File: src/rtl/maxhpc_fifo_mc_pkg.sv
// ============================================================================
// Module   : maxhpc_fifo_mc_pkg
// Brief    : Shared sizing helpers for the multi-channel FIFO slice.
// Revision : 1.0
// ============================================================================
`default_nettype none

package maxhpc_fifo_mc_pkg;

    typedef enum logic {
        OREG_OFF = 1'b0,
        OREG_ON  = 1'b1
    } oreg_e;

    function automatic int ch_wd(input int channels);
        return (channels > 1) ? $clog2(channels) : 1;
    endfunction

    function automatic int cnt_wd(input int depth_wd);
        return depth_wd + 1;
    endfunction

    function automatic int usedw_lsb(input int ch, input int depth_wd);
        return ch * (depth_wd + 1);
    endfunction

    function automatic oreg_e oreg_mode(input string mode);
        return (mode == "ON") ? OREG_ON : OREG_OFF;
    endfunction

endpackage

`default_nettype wire

File: src/rtl/maxhpc_fifo_mc_if.sv
// ============================================================================
// Module   : maxhpc_fifo_mc_if
// Brief    : Write/read-request/data/status bundle of maxhpc_fifo_mc.
//            Almost flags present only with MAXHPC_FIFO_MC_ALMOST_EN.
// Revision : 1.0
// ============================================================================
`default_nettype none

interface maxhpc_fifo_mc_if
    import maxhpc_fifo_mc_pkg::*;
#(
    parameter int CHANNELS = 4,
    parameter int DEPTH_WD = 4,
    parameter int DATA_WD  = 8,
    parameter int CH_WD    = ch_wd(CHANNELS)
) ();

    logic                              wr_valid;
    logic [CH_WD-1:0]                  wr_ch;
    logic [DATA_WD-1:0]                wr_data;
    logic                              wr_ready;
    logic                              rd_valid;
    logic [CH_WD-1:0]                  rd_ch;
    logic                              rd_ready;
    logic                              q_valid;
    logic [CH_WD-1:0]                  q_ch;
    logic [DATA_WD-1:0]                q;
    logic                              flush;
    logic [CH_WD-1:0]                  flush_ch;
    logic [CHANNELS-1:0]               empty;
    logic [CHANNELS-1:0]               full;
    logic [CHANNELS*(DEPTH_WD+1)-1:0]  usedw;
`ifdef MAXHPC_FIFO_MC_ALMOST_EN
    logic [CHANNELS-1:0]               almost_full;
    logic [CHANNELS-1:0]               almost_empty;
`endif

    modport master (
        output wr_valid, wr_ch, wr_data, rd_valid, rd_ch, flush, flush_ch,
        input  wr_ready, rd_ready, q_valid, q_ch, q, empty, full, usedw
`ifdef MAXHPC_FIFO_MC_ALMOST_EN
        , input almost_full, almost_empty
`endif
    );

    modport slave (
        input  wr_valid, wr_ch, wr_data, rd_valid, rd_ch, flush, flush_ch,
        output wr_ready, rd_ready, q_valid, q_ch, q, empty, full, usedw
`ifdef MAXHPC_FIFO_MC_ALMOST_EN
        , output almost_full, almost_empty
`endif
    );

endinterface

`default_nettype wire

File: src/rtl/maxhpc_dpram.sv
// ============================================================================
// Module   : maxhpc_dpram
// Brief    : Simple dual-port RAM, port A write, port B registered read.
// Revision : 1.0
// ============================================================================
`default_nettype none

module maxhpc_dpram #(
    parameter int    ADDR_WD = 6,
    parameter int    DATA_WD = 8,
    parameter string USE_EAB = "ON"
) (
    input  wire logic               clock,
    input  wire logic               i_wren_a,
    input  wire logic [ADDR_WD-1:0] i_address_a,
    input  wire logic [DATA_WD-1:0] i_data_a,
    input  wire logic               i_rden_b,
    input  wire logic [ADDR_WD-1:0] i_address_b,
    output      logic [DATA_WD-1:0] o_q_b
);

    // Output only updates on a read so it holds the last word read.
    if (USE_EAB == "ON") begin : g_eab
        (* ramstyle = "M9K" *) logic [DATA_WD-1:0] r_mem [2**ADDR_WD];
        logic [DATA_WD-1:0] r_q_b;

        always_ff @(posedge clock) begin
            if (i_wren_a) begin
                r_mem[i_address_a] <= i_data_a;
            end
            if (i_rden_b) begin
                r_q_b <= r_mem[i_address_b];
            end
        end

        assign o_q_b = r_q_b;
    end else begin : g_lut
        (* ramstyle = "logic" *) logic [DATA_WD-1:0] r_mem [2**ADDR_WD];
        logic [DATA_WD-1:0] r_q_b;

        always_ff @(posedge clock) begin
            if (i_wren_a) begin
                r_mem[i_address_a] <= i_data_a;
            end
            if (i_rden_b) begin
                r_q_b <= r_mem[i_address_b];
            end
        end

        assign o_q_b = r_q_b;
    end

endmodule

`default_nettype wire

File: src/rtl/maxhpc_fifo_mc_ctl.sv
// ============================================================================
// Module   : maxhpc_fifo_mc_ctl
// Brief    : Per-channel pointer/count/flag control for maxhpc_fifo_mc.
//            Almost flags built only with MAXHPC_FIFO_MC_ALMOST_EN.
// Revision : 1.0
// ============================================================================
`default_nettype none

module maxhpc_fifo_mc_ctl
    import maxhpc_fifo_mc_pkg::*;
#(
    parameter int DEPTH_WD = 4,
    parameter int AF_LEVEL = 12,
    parameter int AE_LEVEL = 2
) (
    input  wire logic                  clock,
    input  wire logic                  clear_n,
    input  wire logic                  i_wr,
    input  wire logic                  i_rd,
    input  wire logic                  i_flush,
    output      logic [DEPTH_WD-1:0]   o_wptr,
    output      logic [DEPTH_WD-1:0]   o_rptr,
    output      logic [DEPTH_WD:0]     o_count,
    output      logic                  o_empty,
    output      logic                  o_full
`ifdef MAXHPC_FIFO_MC_ALMOST_EN
    ,
    output      logic                  o_almost_full,
    output      logic                  o_almost_empty
`endif
);

    localparam int CW = cnt_wd(DEPTH_WD);

    logic [DEPTH_WD-1:0] r_wptr, r_rptr, w_wptr_nxt, w_rptr_nxt;
    logic [CW-1:0]       r_count, w_count_nxt;
    logic                r_empty, r_full;

    // Flush wins over a same-cycle write/read: the write pointer stays put
    // and the read pointer catches up to it.
    always_comb begin
        w_wptr_nxt  = r_wptr;
        w_rptr_nxt  = r_rptr;
        w_count_nxt = r_count;
        if (i_flush) begin
            w_rptr_nxt  = r_wptr;
            w_count_nxt = '0;
        end else begin
            if (i_wr) begin
                w_wptr_nxt = r_wptr + DEPTH_WD'(1);
            end
            if (i_rd) begin
                w_rptr_nxt = r_rptr + DEPTH_WD'(1);
            end
            case ({i_wr, i_rd})
                2'b10:   w_count_nxt = r_count + CW'(1);
                2'b01:   w_count_nxt = r_count - CW'(1);
                default: w_count_nxt = r_count;
            endcase
        end
    end

    always_ff @(posedge clock or negedge clear_n) begin
        if (!clear_n) begin
            r_wptr  <= '0;
            r_rptr  <= '0;
            r_count <= '0;
            r_empty <= 1'b1;
            r_full  <= 1'b0;
        end else begin
            r_wptr  <= w_wptr_nxt;
            r_rptr  <= w_rptr_nxt;
            r_count <= w_count_nxt;
            r_empty <= (w_count_nxt == '0);
            r_full  <= (w_count_nxt == CW'(1 << DEPTH_WD));
        end
    end

    assign o_wptr  = r_wptr;
    assign o_rptr  = r_rptr;
    assign o_count = r_count;
    assign o_empty = r_empty;
    assign o_full  = r_full;

`ifdef MAXHPC_FIFO_MC_ALMOST_EN
    logic r_almost_full, r_almost_empty;

    always_ff @(posedge clock or negedge clear_n) begin
        if (!clear_n) begin
            r_almost_full  <= 1'b0;
            r_almost_empty <= 1'b1;
        end else begin
            r_almost_full  <= (w_count_nxt >= CW'(AF_LEVEL));
            r_almost_empty <= (w_count_nxt <= CW'(AE_LEVEL));
        end
    end

    assign o_almost_full  = r_almost_full;
    assign o_almost_empty = r_almost_empty;
`endif

endmodule

`default_nettype wire

File: src/rtl/maxhpc_fifo_mc.sv
// ============================================================================
// Module   : maxhpc_fifo_mc
// Brief    : CHANNELS logical FIFOs sharing one maxhpc_dpram, channel-tagged
//            read data. Optional almost flags: MAXHPC_FIFO_MC_ALMOST_EN.
// Revision : 1.0
// ============================================================================
`default_nettype none

module maxhpc_fifo_mc
    import maxhpc_fifo_mc_pkg::*;
#(
    parameter int    CHANNELS   = 4,
    parameter int    DEPTH_WD   = 4,
    parameter int    DATA_WD    = 8,
    parameter string OUTPUT_REG = "ON",
    parameter string USE_EAB    = "ON",
    parameter int    AF_LEVEL   = 12,
    parameter int    AE_LEVEL   = 2
) (
    input  wire logic         clock,
    input  wire logic         clear_n,
    maxhpc_fifo_mc_if.slave   bus
);

    localparam int    CH_WD     = ch_wd(CHANNELS);
    localparam int    CW        = cnt_wd(DEPTH_WD);
    localparam int    ADDR_WD   = CH_WD + DEPTH_WD;
    localparam oreg_e OREG_MODE = oreg_mode(OUTPUT_REG);

    logic [DEPTH_WD-1:0] w_wptr [CHANNELS];
    logic [DEPTH_WD-1:0] w_rptr [CHANNELS];
    logic [CW-1:0]       w_count [CHANNELS];
    logic [CHANNELS-1:0] w_empty, w_full, w_wr_en, w_rd_en, w_fl_en;
    logic [DEPTH_WD-1:0] w_wptr_sel, w_rptr_sel;
    logic                w_wr_ready, w_rd_ready, w_wr_acc, w_rd_acc;
    logic [DATA_WD-1:0]  w_ram_q;
    logic                r_vld1;
    logic [CH_WD-1:0]    r_ch1;

    // Channel decode by compare, so an out-of-range channel matches nothing
    // and reads back as not ready.
    always_comb begin
        w_wr_ready = 1'b0;
        w_rd_ready = 1'b0;
        w_wptr_sel = '0;
        w_rptr_sel = '0;
        for (int c = 0; c < CHANNELS; c++) begin
            if (bus.wr_ch == CH_WD'(c)) begin
                w_wr_ready = !w_full[c];
                w_wptr_sel = w_wptr[c];
            end
            if (bus.rd_ch == CH_WD'(c)) begin
                w_rd_ready = !w_empty[c];
                w_rptr_sel = w_rptr[c];
            end
        end
    end

    assign w_wr_acc = bus.wr_valid && w_wr_ready &&
                      !(bus.flush && (bus.flush_ch == bus.wr_ch));
    assign w_rd_acc = bus.rd_valid && w_rd_ready &&
                      !(bus.flush && (bus.flush_ch == bus.rd_ch));

    assign bus.wr_ready = w_wr_ready;
    assign bus.rd_ready = w_rd_ready;
    assign bus.empty    = w_empty;
    assign bus.full     = w_full;

    for (genvar c = 0; c < CHANNELS; c++) begin : g_ch
        assign w_wr_en[c] = w_wr_acc && (bus.wr_ch == CH_WD'(c));
        assign w_rd_en[c] = w_rd_acc && (bus.rd_ch == CH_WD'(c));
        assign w_fl_en[c] = bus.flush && (bus.flush_ch == CH_WD'(c));

        maxhpc_fifo_mc_ctl #(
            .DEPTH_WD (DEPTH_WD),
            .AF_LEVEL (AF_LEVEL),
            .AE_LEVEL (AE_LEVEL)
        ) u_ctl (
            .clock          (clock),
            .clear_n        (clear_n),
            .i_wr           (w_wr_en[c]),
            .i_rd           (w_rd_en[c]),
            .i_flush        (w_fl_en[c]),
            .o_wptr         (w_wptr[c]),
            .o_rptr         (w_rptr[c]),
            .o_count        (w_count[c]),
            .o_empty        (w_empty[c]),
            .o_full         (w_full[c])
`ifdef MAXHPC_FIFO_MC_ALMOST_EN
            ,
            .o_almost_full  (bus.almost_full[c]),
            .o_almost_empty (bus.almost_empty[c])
`endif
        );

        assign bus.usedw[usedw_lsb(c, DEPTH_WD) +: CW] = w_count[c];
    end

    maxhpc_dpram #(
        .ADDR_WD (ADDR_WD),
        .DATA_WD (DATA_WD),
        .USE_EAB (USE_EAB)
    ) u_ram (
        .clock       (clock),
        .i_wren_a    (w_wr_acc),
        .i_address_a ({bus.wr_ch, w_wptr_sel}),
        .i_data_a    (bus.wr_data),
        .i_rden_b    (w_rd_acc),
        .i_address_b ({bus.rd_ch, w_rptr_sel}),
        .o_q_b       (w_ram_q)
    );

    // Stage 1 of the q pipe lines up with the RAM output register.
    always_ff @(posedge clock or negedge clear_n) begin
        if (!clear_n) begin
            r_vld1 <= 1'b0;
            r_ch1  <= '0;
        end else begin
            r_vld1 <= w_rd_acc;
            r_ch1  <= bus.rd_ch;
        end
    end

    if (OREG_MODE == OREG_ON) begin : g_oreg
        logic               r_vld2;
        logic [CH_WD-1:0]   r_ch2;
        logic [DATA_WD-1:0] r_q;

        always_ff @(posedge clock or negedge clear_n) begin
            if (!clear_n) begin
                r_vld2 <= 1'b0;
                r_ch2  <= '0;
                r_q    <= '0;
            end else begin
                r_vld2 <= r_vld1;
                r_ch2  <= r_ch1;
                if (r_vld1) begin
                    r_q <= w_ram_q;
                end
            end
        end

        assign bus.q_valid = r_vld2;
        assign bus.q_ch    = r_ch2;
        assign bus.q       = r_q;
    end else begin : g_noreg
        assign bus.q_valid = r_vld1;
        assign bus.q_ch    = r_ch1;
        assign bus.q       = w_ram_q;
    end

endmodule

`default_nettype wire

File: src/flat_wrapper.sv
// flat-port wrapper written by rule: the top's interface ports become plain ports
module maxhpc_fifo_mc_flat import maxhpc_fifo_mc_pkg::*;
#(
    parameter int    CHANNELS   = 4,
    parameter int    DEPTH_WD   = 4,
    parameter int    DATA_WD    = 8,
    parameter string OUTPUT_REG = "  ",
    parameter string USE_EAB    = "  ",
    parameter int    AF_LEVEL   = 12,
    parameter int    AE_LEVEL   = 2
)
  (clock, clear_n, bus_wr_valid, bus_wr_ch, bus_wr_data, bus_rd_valid, bus_rd_ch, bus_flush, bus_flush_ch, bus_wr_ready, bus_rd_ready, bus_q_valid, bus_q_ch, bus_q, bus_empty, bus_full, bus_usedw);
  maxhpc_fifo_mc_if #(.CHANNELS(CHANNELS), .DEPTH_WD(DEPTH_WD), .DATA_WD(DATA_WD)) bus_i ();
  input  wire logic clock;
  input  wire logic clear_n;
  input wire logic [$bits(bus_i.wr_valid)-1:0] bus_wr_valid;
  input wire logic [$bits(bus_i.wr_ch)-1:0] bus_wr_ch;
  input wire logic [$bits(bus_i.wr_data)-1:0] bus_wr_data;
  input wire logic [$bits(bus_i.rd_valid)-1:0] bus_rd_valid;
  input wire logic [$bits(bus_i.rd_ch)-1:0] bus_rd_ch;
  input wire logic [$bits(bus_i.flush)-1:0] bus_flush;
  input wire logic [$bits(bus_i.flush_ch)-1:0] bus_flush_ch;
  output wire logic [$bits(bus_i.wr_ready)-1:0] bus_wr_ready;
  output wire logic [$bits(bus_i.rd_ready)-1:0] bus_rd_ready;
  output wire logic [$bits(bus_i.q_valid)-1:0] bus_q_valid;
  output wire logic [$bits(bus_i.q_ch)-1:0] bus_q_ch;
  output wire logic [$bits(bus_i.q)-1:0] bus_q;
  output wire logic [$bits(bus_i.empty)-1:0] bus_empty;
  output wire logic [$bits(bus_i.full)-1:0] bus_full;
  output wire logic [$bits(bus_i.usedw)-1:0] bus_usedw;
  assign bus_i.wr_valid = bus_wr_valid;
  assign bus_i.wr_ch = bus_wr_ch;
  assign bus_i.wr_data = bus_wr_data;
  assign bus_i.rd_valid = bus_rd_valid;
  assign bus_i.rd_ch = bus_rd_ch;
  assign bus_i.flush = bus_flush;
  assign bus_i.flush_ch = bus_flush_ch;
  assign bus_wr_ready = bus_i.wr_ready;
  assign bus_rd_ready = bus_i.rd_ready;
  assign bus_q_valid = bus_i.q_valid;
  assign bus_q_ch = bus_i.q_ch;
  assign bus_q = bus_i.q;
  assign bus_empty = bus_i.empty;
  assign bus_full = bus_i.full;
  assign bus_usedw = bus_i.usedw;
  maxhpc_fifo_mc #(.CHANNELS(CHANNELS), .DEPTH_WD(DEPTH_WD), .DATA_WD(DATA_WD), .OUTPUT_REG(OUTPUT_REG), .USE_EAB(USE_EAB), .AF_LEVEL(AF_LEVEL), .AE_LEVEL(AE_LEVEL)) u_core (.clock(clock), .clear_n(clear_n), .bus(bus_i));
endmodule
File: config.mk
export PLATFORM = asap7
export DESIGN_NAME = maxhpc_fifo_mc_flat
export DESIGN_NICKNAME = d
export VERILOG_FILES = /design/src/rtl/maxhpc_fifo_mc_pkg.sv /design/src/rtl/maxhpc_fifo_mc_if.sv /design/src/rtl/maxhpc_dpram.sv /design/src/rtl/maxhpc_fifo_mc_ctl.sv /design/src/rtl/maxhpc_fifo_mc.sv /design/src/flat_wrapper.sv
export SDC_FILE = /design/constraint.sdc
export NUM_CORES = 1
export LEC_CHECK = 0
export BUFFER_PORTS_ARGS = -buffer_cell BUFx2_ASAP7_75t_R
export CORE_AREA = 0.8 0.8 29.8 30
export CORNER = WC
export CTS_BUF_LIST = BUFx2_ASAP7_75t_R BUFx4_ASAP7_75t_R BUFx8_ASAP7_75t_R
export CTS_CLUSTER_DIAMETER = 10
export DETAILED_ROUTE_END_ITERATION = 8
export DIE_AREA = 0 0 30.6 30.8
export PLACE_DENSITY_LB_ADDON = 0.2
export SYNTH_ARGS = -nofsm -noshare
export SYNTH_HDL_FRONTEND = slang
export SYNTH_SLANG_ARGS = --single-unit
File: constraint.sdc
# times in ps, capacitances in fF
create_clock -name clock -period 618 [get_ports clock]
set_input_delay 92.7 -clock clock [delete_from_list [all_inputs] [get_ports clock]]
set_output_delay 92.7 -clock clock [all_outputs]
set_load 5 [all_outputs]
==> impl_metrics.py, run 1 <==
metrics = {
    "global_route": {
        "grt_pass1_vias": 26300,
        "grt_max_degree": 51,
        "grt_pass1_wl_mm": 14.9,
        "track_usage": 0.125,
        "grt_overflow": 0,
    },
    "drt": {
        "drtAntennaViolNets": 0,
        "firstDrtPassIters": 4,
        "vias_per_cell": 8.13,
        "num_vias": 29200,
        "drt-total-wl_mm": 10.0,
        "drc_errors": 0,
        "routedWlPerCell_um": 2.78,
        "first_iter_violations": 920,
    },
    "clocking": {
        "insertion_delay_ps": 131,
        "cts_max_level": 3,
        "cts_tree": "done",
        "ctsHoldBuffers": 3,
        "path_clk_slew_ps": 23,
        "cts_setup_buffers": 0,
        "cts_root_buf": "BUFx8",
        "clock_sinks": 583,
        "ctsResizeCount": 0,
        "cts_buffer_depth": 3,
        "cts_inserted_buffers": 72,
    },
    "sta": {
        "setup_viol": 0,
        "relSlewSlack": 0.246,
        "skew_ps": 10.9,
        "worst_hold_slack_ps": 14.8,
        "min_period_ps": 603,
        "final_hold_viol_count": 0,
        "slew_viol_final": 0,
        "rsz0062_at_grt": "no",
        "fmax_mhz": 1660,
        "tightest_slew_ps": 241,
        "min_period_over_period": 0.975,
        "tns_ps": 0,
    },
    "critical_path": {
        "ff2ff_setup_slack_ps": 15,
        "r2r-start": "u_core.g_ch[2].u_ctl.o_rptr[0]",
        "crit_required_ps": 726,
        "crit_arrival_ps": 710,
        "critPathMaxFanout": 30,
        "cp-end-kind": "register",
        "reg2reg_to": "u_core.u_ram.o_q_b[1]",
        "crit_end": "u_core.u_ram.o_q_b[1]",
        "worstSetupPathType": "reg2reg",
        "startpoint": "u_core.g_ch[2].u_ctl.o_rptr[0]",
        "worst-r2r-cell-count": 11,
        "cp-start-kind": "register",
    },
    "logic_synthesis": {
        "synth_ff_type": "DFFHQNx1",
        "synthTopCellsByCount": "520 x DFFHQNx1, 475 x AO21x1, 334 x NOR2x1",
        "yosysMostFrequentCell": "DFFHQNx1",
        "synth_area_um2": 416,
        "synth_area_leaders": "DFFHQNx1 36%, AO21x1 10%, OA21x2 8.1%",
        "synth_cells": 3128,
        "yosys_warnings": 1,
        "synth-async-reset-ratio": 0.108,
        "synth_top_cell_area_share": 0.364,
        "ys_ff_latch": 583,
        "ys_seq_area_frac": 0.422,
        "synth_area_per_cell_um2": 0.133,
        "synth_cell_types": 44,
        "synth.largest_area_cell": "DFFHQNx1",
    },
    "floorplan": {
        "initial_utilization": 0.493,
        "die_area_um2": 942,
        "core_um2": 844,
        "rows": 108,
        "fp.dieH_um": 30.8,
        "die_x_um": 30.6,
        "io_pins": 60,
    },
    "flow_run": {
        "maxCapViolations": 0,
    },
    "power": {
        "leakagePower_uw": 5.43,
        "power_uw": 4260,
        "p_per_area_mw_per_mm2": 9400,
        "peakVddDrop_mv": 2.86,
    },
    "finish": {
        "stdcell_count": 3594,
        "drive_gt1_frac": 0.294,
        "nFillCells": 4143,
        "seq_area_um2": 176,
        "nets": 3297,
        "diodes": 0,
        "area_growth_pct": 9.02,
        "multi_input_area_um2": 214,
    },
    "placement": {
        "hpwl_mm": 6.81,
        "gp_congestion": 0.588,
        "io_buffers": 59,
        "placedCellCount": 3468,
    },
    "run_status": {
        "status": "finished, final reports clean",
    },
    "min_path": {
        "min_path_type": "in2async",
    },
}
==> registers in the layout (all words and copies together), names as in the netlist, 2 cells and up <==
| register | flops |
|---|---|
| u_core.g_ch.u_ctl.o_count | 20 |
| u_core.g_ch.u_ctl.o_empty | 4 |
| u_core.g_ch.u_ctl.o_rptr | 16 |
| u_core.u_ram.o_q_b | 8 |
| u_core.g_ch.u_ctl.o_full | 4 |
| u_core.g_ch.u_ctl.o_wptr | 16 |
| u_core.bus.q_ch | 2 |
| u_core.u_ram.g_lut.r_mem | 512 |
==> metrics by stage <==
stage	worst slack (ps)	utilization	instance area [µm²]
2_1_floorplan	-16.4	-	419
3_3_place_gp	-19.9	0.515	435
4_1_cts	15.5	0.537	454
5_1_grt	1.51	0.537	454
3_5_place_dp	-21.9	0.515	435
6_report	15.4	0.537	454
==> placed cells by master, fill, tap and decap left out, types with 6 or more instances in the layout <==
cell / count
NAND2x1: 323
BUFx6f: 97
OR3x1: 46
XNOR2x2: 33
OR2x2: 8
AO32x1: 13
AND2x2: 72
BUFx5: 17
OA211x2: 57
AND3x1: 193
TIEHIx1: 63
BUFx8: 95
AO21x1: 475
OAI22x1: 17
AO221x1: 80
AOI21x1: 29
OA21x2: 329
AOI211x1: 26
AO211x2: 11
BUFx2: 162
NOR2x1: 334
INVx1: 88
AO33x2: 6
OA31x2: 10
INVx2: 8
DFFASRHQNx1: 63
DFFHQNx1: 520
AND4x1: 18
OAI21x1: 36
XOR2x2: 13
BUFx3: 45
==> worst max-delay path, cell delays in order (launching register included) <==
cell and delay [ps]:
DFFASRHQNx1 106, AND2x2 49, AO211x2 47, BUFx3 44
BUFx6f 51, BUFx3 52, AND3x1 29, OA21x2 37
OAI21x1 20, AND4x1 49, OA21x2 42, OA31x2 41
==> kinds of logic (layout without fill, tap and decap cells) <==
family,count (synthesis),count (layout),share of synthesized area
simple gates,1013,1013,0.216
xor+xnor,47,47,0.0182
fa+ha+maj,4,4,0.00196
compound gates,1095,1095,0.279
buf+inv,385,518,0.0635
flops,583,583,0.422
other cells,1,63,0.000105
==> layer usage <==
metal | GRT usage | wire [µm] | vias up
M1 | - | - | 11000
M2 | 0.304 | 3780 | 16300
M3 | 0.255 | 4910 | 1803
M4 | 0.0291 | 1120 | 160
M5 | 0.0200 | 188 | 0
M6 | 0 | 0 | 0
M7 | 0 | 0 | -
==> power by group <==
part	total (µW)	switching (µW)	leakage (µW)	internal, µW
sequential	1860	287	1.87	1570
combinational	1660	752	3.22	905
clock	744	313	0.339	430
total	4260	1350	5.43	2910
==> area by class of cell <==
| class | count | area share |
|---|---|---|
| clock buffer | 112 | 0.0394 |
| clock inverter | 11 | 0.00161 |
| inverter | 91 | 0.00894 |
| multi-input combinational | 2159 | 0.472 |
| sequential | 583 | 0.387 |
| tap | 271 | 0.0174 |
| tie | 63 | 0.00608 |
| timing repair buffer | 304 | 0.0675 |
==> worst min path at each step <==
stage | from | end | slack [ps] | depth (start not counted)
final | clear_n | u_core.g_ch[2].u_ctl.o_count[1] | 15 | 2
after global routing | clear_n | u_core.g_ch[2].u_ctl.o_full | 11 | 2
after CTS | clear_n | u_core.g_ch[2].u_ctl.o_full | 13 | 2
after detailed placement | u_core.u_ram.g_lut.r_mem[16][4] | u_core.u_ram.g_lut.r_mem[16][4] | 96 | 2
after global placement | u_core.u_ram.g_lut.r_mem[26][0] | u_core.u_ram.g_lut.r_mem[26][0] | 96 | 2
after floorplan | clear_n | u_core.g_ch[0].u_ctl.o_empty | 50 | 0
(Power assumes the default switching activity.)
==> run 2, diff against run 1 <==
--- a/config.mk
+++ b/config.mk
@@ -6,12 +6,12 @@
 export NUM_CORES = 1
 export LEC_CHECK = 0
 export BUFFER_PORTS_ARGS = -buffer_cell BUFx2_ASAP7_75t_R
-export CORE_AREA = 0.8 0.8 29.8 30
+export CORE_AREA = 0.8 0.8 35.4 32.1
 export CORNER = WC
 export CTS_BUF_LIST = BUFx2_ASAP7_75t_R BUFx4_ASAP7_75t_R BUFx8_ASAP7_75t_R
 export CTS_CLUSTER_DIAMETER = 10
 export DETAILED_ROUTE_END_ITERATION = 8
-export DIE_AREA = 0 0 30.6 30.8
+export DIE_AREA = 0 0 36.2 32.9
 export PLACE_DENSITY_LB_ADDON = 0.2
 export SYNTH_ARGS = -nofsm -noshare
 export SYNTH_HDL_FRONTEND = slang
==> run 2 against run 1 <==
Worst setup slack improved by 5.3 ps. Power increased by 0.58%. Clock-buffer cell count increased by 13. Final cell count increased by 0.95%. Via count increased by 0.73%. Critical path type unchanged.
==> impl_metrics.py, run 2 (same netlist as run 1, synthesis figures left out) <==
metrics = {
    "run_status": {
        "status": "finished, final reports clean",
    },
    "finish": {
        "final_common_cell": "DFFHQNx1",
        "largest_reg_flops": 512,
        "diodes": 0,
        "design_area_um2": 455,
        "final_cell_mix": "520 x DFFHQNx1, 475 x AO21x1, 334 x NOR2x1",
        "nFillCells": 5131,
        "top_register": "u_core.u_ram.g_lut.r_mem",
        "nets": 3304,
        "fin_util": 0.424,
        "area_growth_pct": 9.42,
        "drive_gt1_frac": 0.298,
    },
    "clocking": {
        "cts_tree": "done",
        "cts_max_level": 3,
        "cts_inserted_buffers": 76,
        "cts_buffer_depth": 3,
        "path_clk_slew_ps": 22,
        "clock_sinks": 583,
        "cts_root_buf": "BUFx8",
        "insertion_delay_ps": 138,
        "ctsResizeCount": 0,
        "cts_setup_buffers": 0,
    },
    "drt": {
        "routedWlPerCell_um": 2.82,
        "first_iter_violations": 721,
        "drc_errors": 0,
        "num_vias": 29400,
        "firstDrtPassIters": 4,
        "vias_per_cell": 8.11,
        "drtAntennaViolNets": 0,
        "drt-total-wl_mm": 10.2,
    },
    "floorplan": {
        "rows": 115,
        "io_pins": 60,
        "initial_utilization": 0.388,
        "die_area_mm2": 0.00119,
        "fp.dieH_um": 32.9,
        "core_mm2": 0.00107,
        "die_x_um": 36.2,
    },
    "global_route": {
        "grt_overflow": 0,
        "grt_pass1_wl_mm": 15.1,
        "track_usage": 0.101,
        "grt_use_m3": 0.194,
        "grt_pass1_vias": 25700,
        "busiest_layer": "M2",
        "m4_usage": 0.0238,
        "m2_usage": 0.260,
        "grt_max_degree": 53,
    },
    "placement": {
        "io_buffers": 59,
        "gp_congestion": 0.589,
        "place_ws_ps": -21.8,
        "dpl-instance-area_um2": 435,
        "hpwl_mm": 6.97,
    },
    "sta": {
        "relSlewSlack": 0.212,
        "fmax_mhz": 1670,
        "rsz0062_at_grt": "no",
        "skew_ps": 11.4,
        "worst_slack_ps": 20.8,
        "final_hold_viol_count": 0,
        "min_period_ps": 597,
        "slew_viol_final": 0,
        "worst_hold_slack_ps": 10.5,
        "tightest_slew_ps": 252,
        "setup_viol": 0,
        "min_period_over_period": 0.966,
    },
    "critical_path": {
        "crit_arrival_ps": 701,
        "cp-end-kind": "register",
        "critPathMaxFanout": 3,
        "worstSetupPathType": "reg2reg",
        "crit_chain": "NAND2x1, OA211x2, OR5x1, AND2x2, FAx1, BUFx2, AO21x1, AND2x2, XNOR2x2, OAI21x1, OA211x2",
        "cp.depth": 11,
        "crit_required_ps": 721,
        "cp-start-kind": "register",
        "slowest_stage": "DFFASRHQNx1",
        "cpPeakStageDelay_ps": 102,
        "critical_path.top_delay_family": "simple AND/OR/NAND/NOR gates",
        "path_buf_inv": 1,
        "worst-r2r-cell-count": 11,
    },
    "power": {
        "leakagePower_uw": 5.40,
        "p_per_area_mw_per_mm2": 9420,
        "peakVddDrop_mv": 2.39,
        "power_uw": 4290,
    },
    "min_path": {
        "min_path_type": "in2async",
    },
    "flow_run": {
        "maxCapViolations": 0,
    },
}
-- run 2: cell count changes in the layout (fill, tap and decap cells not counted), sizes merged --
cell / previous run / this run
BUF: 416 / 432
CKINVDC: 0 / 1
-- run 2: path summary, 6_finish.rpt --
path                                           startpoint                               to  slack (ps)
min in group clock                         bus_wr_data[5]  u_core.u_ram.g_lut.r_mem[10][5]          17
min                                               clear_n  u_core.g_ch[2].u_ctl.o_count[4]          11
max                           u_core.g_ch[3].u_ctl.o_full     u_core.g_ch[0].u_ctl.o_empty          21
max in group asynchronous                         clear_n   u_core.g_ch[1].u_ctl.o_rptr[2]         451
max reg2reg                   u_core.g_ch[3].u_ctl.o_full     u_core.g_ch[0].u_ctl.o_empty          21
min reg2reg                u_core.g_ch[0].u_ctl.o_wptr[3]   u_core.g_ch[0].u_ctl.o_wptr[3]          95
-- run 2: stage by stage --
step | cells | TNS (ps)
2_1_floorplan | 3190 | -35.7
3_3_place_gp | 3487 | -130
3_5_place_dp | 3487 | -208
4_1_cts | 3628 | 0
5_1_grt | 3628 | 0
6_report | 3628 | 0
-- run 2: timing repair --
| item | 4_1_cts | 5_1_grt |
|---|---|---|
| hold endpoints to repair | 34 | 0 |
| hold buffers | 4 | 0 |
| endpoints found under the setup margin | 0 | 0 |
-- run 2: final cells by class --
| type | instances | area [µm²] | area share |
|---|---|---|---|
| Timing Repair Buffer | 307 | 30.7 | 0.0675 |
| Tap cell | 288 | 8.40 | 0.0184 |
| Clock buffer | 125 | 18.5 | 0.0406 |
| Clock inverter | 12 | 1.15 | 0.00253 |
| Sequential cell | 583 | 176 | 0.386 |
| Multi-Input combinational cell | 2159 | 214 | 0.470 |
| Tie cell | 63 | 2.76 | 0.00605 |
| Inverter | 91 | 4.05 | 0.00890 |
-- run 2: power by group --
group	switching, µW	total [µW]	internal (µW)
sequential	279	1850	1570
clock	326	765	439
combinational	754	1670	914
-- run 2: per-layer routing --
| metal | vias up | wire (µm) | part of all wire |
|---|---|---|---|
| M1 | 11000 | - | - |
| M2 | 16600 | 4430 | 0.43 |
| M3 | 1586 | 4660 | 0.46 |
| M4 | 173 | 914 | 0.089 |
| M5 | 0 | 223 | 0.022 |
| M6 | 0 | 0 | 0 |
| M7 | - | 0 | 0 |
==> run 3, diff against run 2 <==
--- a/config.mk
+++ b/config.mk
@@ -8,7 +8,7 @@
 export BUFFER_PORTS_ARGS = -buffer_cell BUFx2_ASAP7_75t_R
 export CORE_AREA = 0.8 0.8 35.4 32.1
 export CORNER = WC
-export CTS_BUF_LIST = BUFx2_ASAP7_75t_R BUFx4_ASAP7_75t_R BUFx8_ASAP7_75t_R
+export CTS_BUF_LIST = BUFx4_ASAP7_75t_R BUFx8_ASAP7_75t_R
 export CTS_CLUSTER_DIAMETER = 10
 export DETAILED_ROUTE_END_ITERATION = 8
 export DIE_AREA = 0 0 36.2 32.9
==> run 3 against run 2 <==
Clock skew shrank 0.16 ps. Wire length is 0.16% higher. Design area up 0.21%. Combinational power about the same. Maximum frequency fell by 0.67%. Global-route usage about the same. Highest routed layer unchanged. Sequential power barely moved. Critical path depth unchanged. Flip-flop and latch count is the same. Clock-buffer cell count stayed put. Clock power grew 4.3%. Via count increased by 0.51%.
==> impl_metrics.py, run 3 (same netlist as run 1, synthesis figures left out) <==
metrics = {
    "sta": {
        "fmax_mhz": 1660,
        "setup_viol": 0,
        "min_period_over_period": 0.973,
        "slew_viol_final": 0,
        "relSlewSlack": 0.210,
        "skew_ps": 11.2,
        "final_hold_viol_count": 0,
        "min_period_ps": 601,
        "tightest_slew_ps": 253,
        "rsz0062_at_grt": "no",
        "worst_hold_slack_ps": 10.3,
    },
    "power": {
        "switching_share": 0.315,
        "p_comb_frac": 0.387,
        "leakagePower_uw": 5.43,
        "p_clk_frac": 0.185,
        "p_per_area_mw_per_mm2": 9480,
        "intPower_uw": 2960,
        "sequentialPowerShare": 0.429,
        "peakVddDrop_mv": 2.45,
        "power_uw": 4320,
        "p_sw_uw": 1360,
    },
    "placement": {
        "dpl-instance-area_um2": 435,
        "io_buffers": 59,
        "hpwl_mm": 6.97,
        "gp_congestion": 0.589,
    },
    "finish": {
        "fin_util": 0.425,
        "design_area_um2": 456,
        "drive_gt1_frac": 0.298,
        "nets": 3304,
        "top_register": "u_core.u_ram.g_lut.r_mem",
        "diodes": 0,
        "final_cell_mix": "520 x DFFHQNx1, 475 x AO21x1, 334 x NOR2x1",
        "area_growth_pct": 9.65,
        "final_common_cell": "DFFHQNx1",
        "largest_reg_flops": 512,
    },
    "global_route": {
        "busiest_layer": "M2",
        "grt_overflow": 0,
        "grt_pass1_vias": 25700,
        "track_usage": 0.101,
        "m4_usage": 0.0238,
        "grt_max_degree": 53,
        "m2_usage": 0.260,
        "grt_use_m3": 0.194,
        "grt_pass1_wl_mm": 15.1,
    },
    "clocking": {
        "ctsResizeCount": 0,
        "cts_buffer_depth": 3,
        "cts_root_buf": "BUFx8",
        "cts_tree": "done",
        "clock_sinks": 583,
        "cts_inserted_buffers": 76,
        "cts_max_level": 3,
        "insertion_delay_ps": 138,
        "path_clk_slew_ps": 22,
    },
    "floorplan": {
        "die_area_mm2": 0.00119,
        "initial_utilization": 0.388,
        "core_mm2": 0.00107,
        "rows": 115,
        "io_pins": 60,
        "fp.dieH_um": 32.9,
        "die_x_um": 36.2,
    },
    "critical_path": {
        "cpPeakStageDelay_ps": 99,
        "crit_arrival_ps": 705,
        "slowest_stage": "DFFASRHQNx1",
        "crit_required_ps": 722,
        "cp-start-kind": "register",
        "path_buf_inv": 2,
        "critPathMaxFanout": 3,
        "critical_path.top_delay_family": "simple AND/OR/NAND/NOR gates",
        "cp-end-kind": "register",
        "worstSetupPathType": "reg2reg",
        "crit_chain": "INVx1, OA211x2, OR5x1, AND2x2, FAx1, BUFx2, AO21x1, AND2x2, XNOR2x2, OAI21x1, OA211x2",
    },
    "drt": {
        "drt-total-wl_mm": 10.2,
        "first_iter_violations": 793,
        "routedWlPerCell_um": 2.82,
        "vias_per_cell": 8.15,
        "drt-m2-wl_mm": 4.46,
        "drc_errors": 0,
        "firstDrtPassIters": 4,
        "drtAntennaViolNets": 0,
        "dr_wl_m3_mm": 4.68,
        "num_vias": 29600,
        "route.m4.wl_um": 875,
    },
    "flow_run": {
        "maxCapViolations": 0,
    },
    "min_path": {
        "min_path_type": "in2async",
    },
    "run_status": {
        "status": "finished, final reports clean",
    },
}
-- run 3: repair_timing --
item	CTS	global route
hold endpoints to repair	34	0
setup buffers	0	0
hold buffers	4	0
-- run 3: worst paths after layout --
check                           depth (start not counted)                              end                           start  slack (ps)
worst max-delay path                                   11     u_core.g_ch[0].u_ctl.o_empty     u_core.g_ch[2].u_ctl.o_full          17
worst min-delay path                                    2  u_core.g_ch[2].u_ctl.o_count[4]                         clear_n          10
worst max register to register                         11     u_core.g_ch[0].u_ctl.o_empty     u_core.g_ch[2].u_ctl.o_full          17
worst min register to register                          1   u_core.g_ch[0].u_ctl.o_wptr[3]  u_core.g_ch[0].u_ctl.o_wptr[3]          95
max in group asynchronous                               3   u_core.g_ch[1].u_ctl.o_rptr[2]                         clear_n         450
min in group clock                                      2  u_core.u_ram.g_lut.r_mem[10][5]                  bus_wr_data[5]          16
-- run 3: cell type report --
class / instances / area (µm²)
fillers: 5132 / 617
tie cells: 63 / 2.76
flip-flops and latches: 583 / 176
clock inverters: 12 / 1.15
inverters: 91 / 4.05
clock buffers: 125 / 19.5
well taps: 288 / 8.40
repair buffers: 307 / 30.7
multi-input cells: 2159 / 214
-- run 3: metal layers --
layer,share of wire,vias to the layer above
M3,0.46,1570
M4,0.085,170
M5,0.021,0
M7,0,-
M1,-,11000
M2,0.44,16800
M6,0,0
-- run 3: stage by stage --
step	TNS [ps]	setup slack (ps)	std cells
final	0	16.7	3628
after floorplan	-35.7	-16.4	3190
after detailed placement	-208	-21.8	3487
after global routing	0	2.57	3628
after global placement	-130	-22.9	3487
after CTS	0	18.4	3628
-- run 3: power groups by stage --
| stage | logic (µW) | registers, µW | clock network (µW) |
|---|---|---|---|
| floorplan | 1390 | 1850 | 0 |
| detailed placement | 1660 | 1880 | 0 |
| global placement | 1650 | 1880 | 0 |
| finish | 1670 | 1850 | 798 |
| global route | 1750 | 1880 | 839 |
| CTS | 1670 | 1850 | 807 |
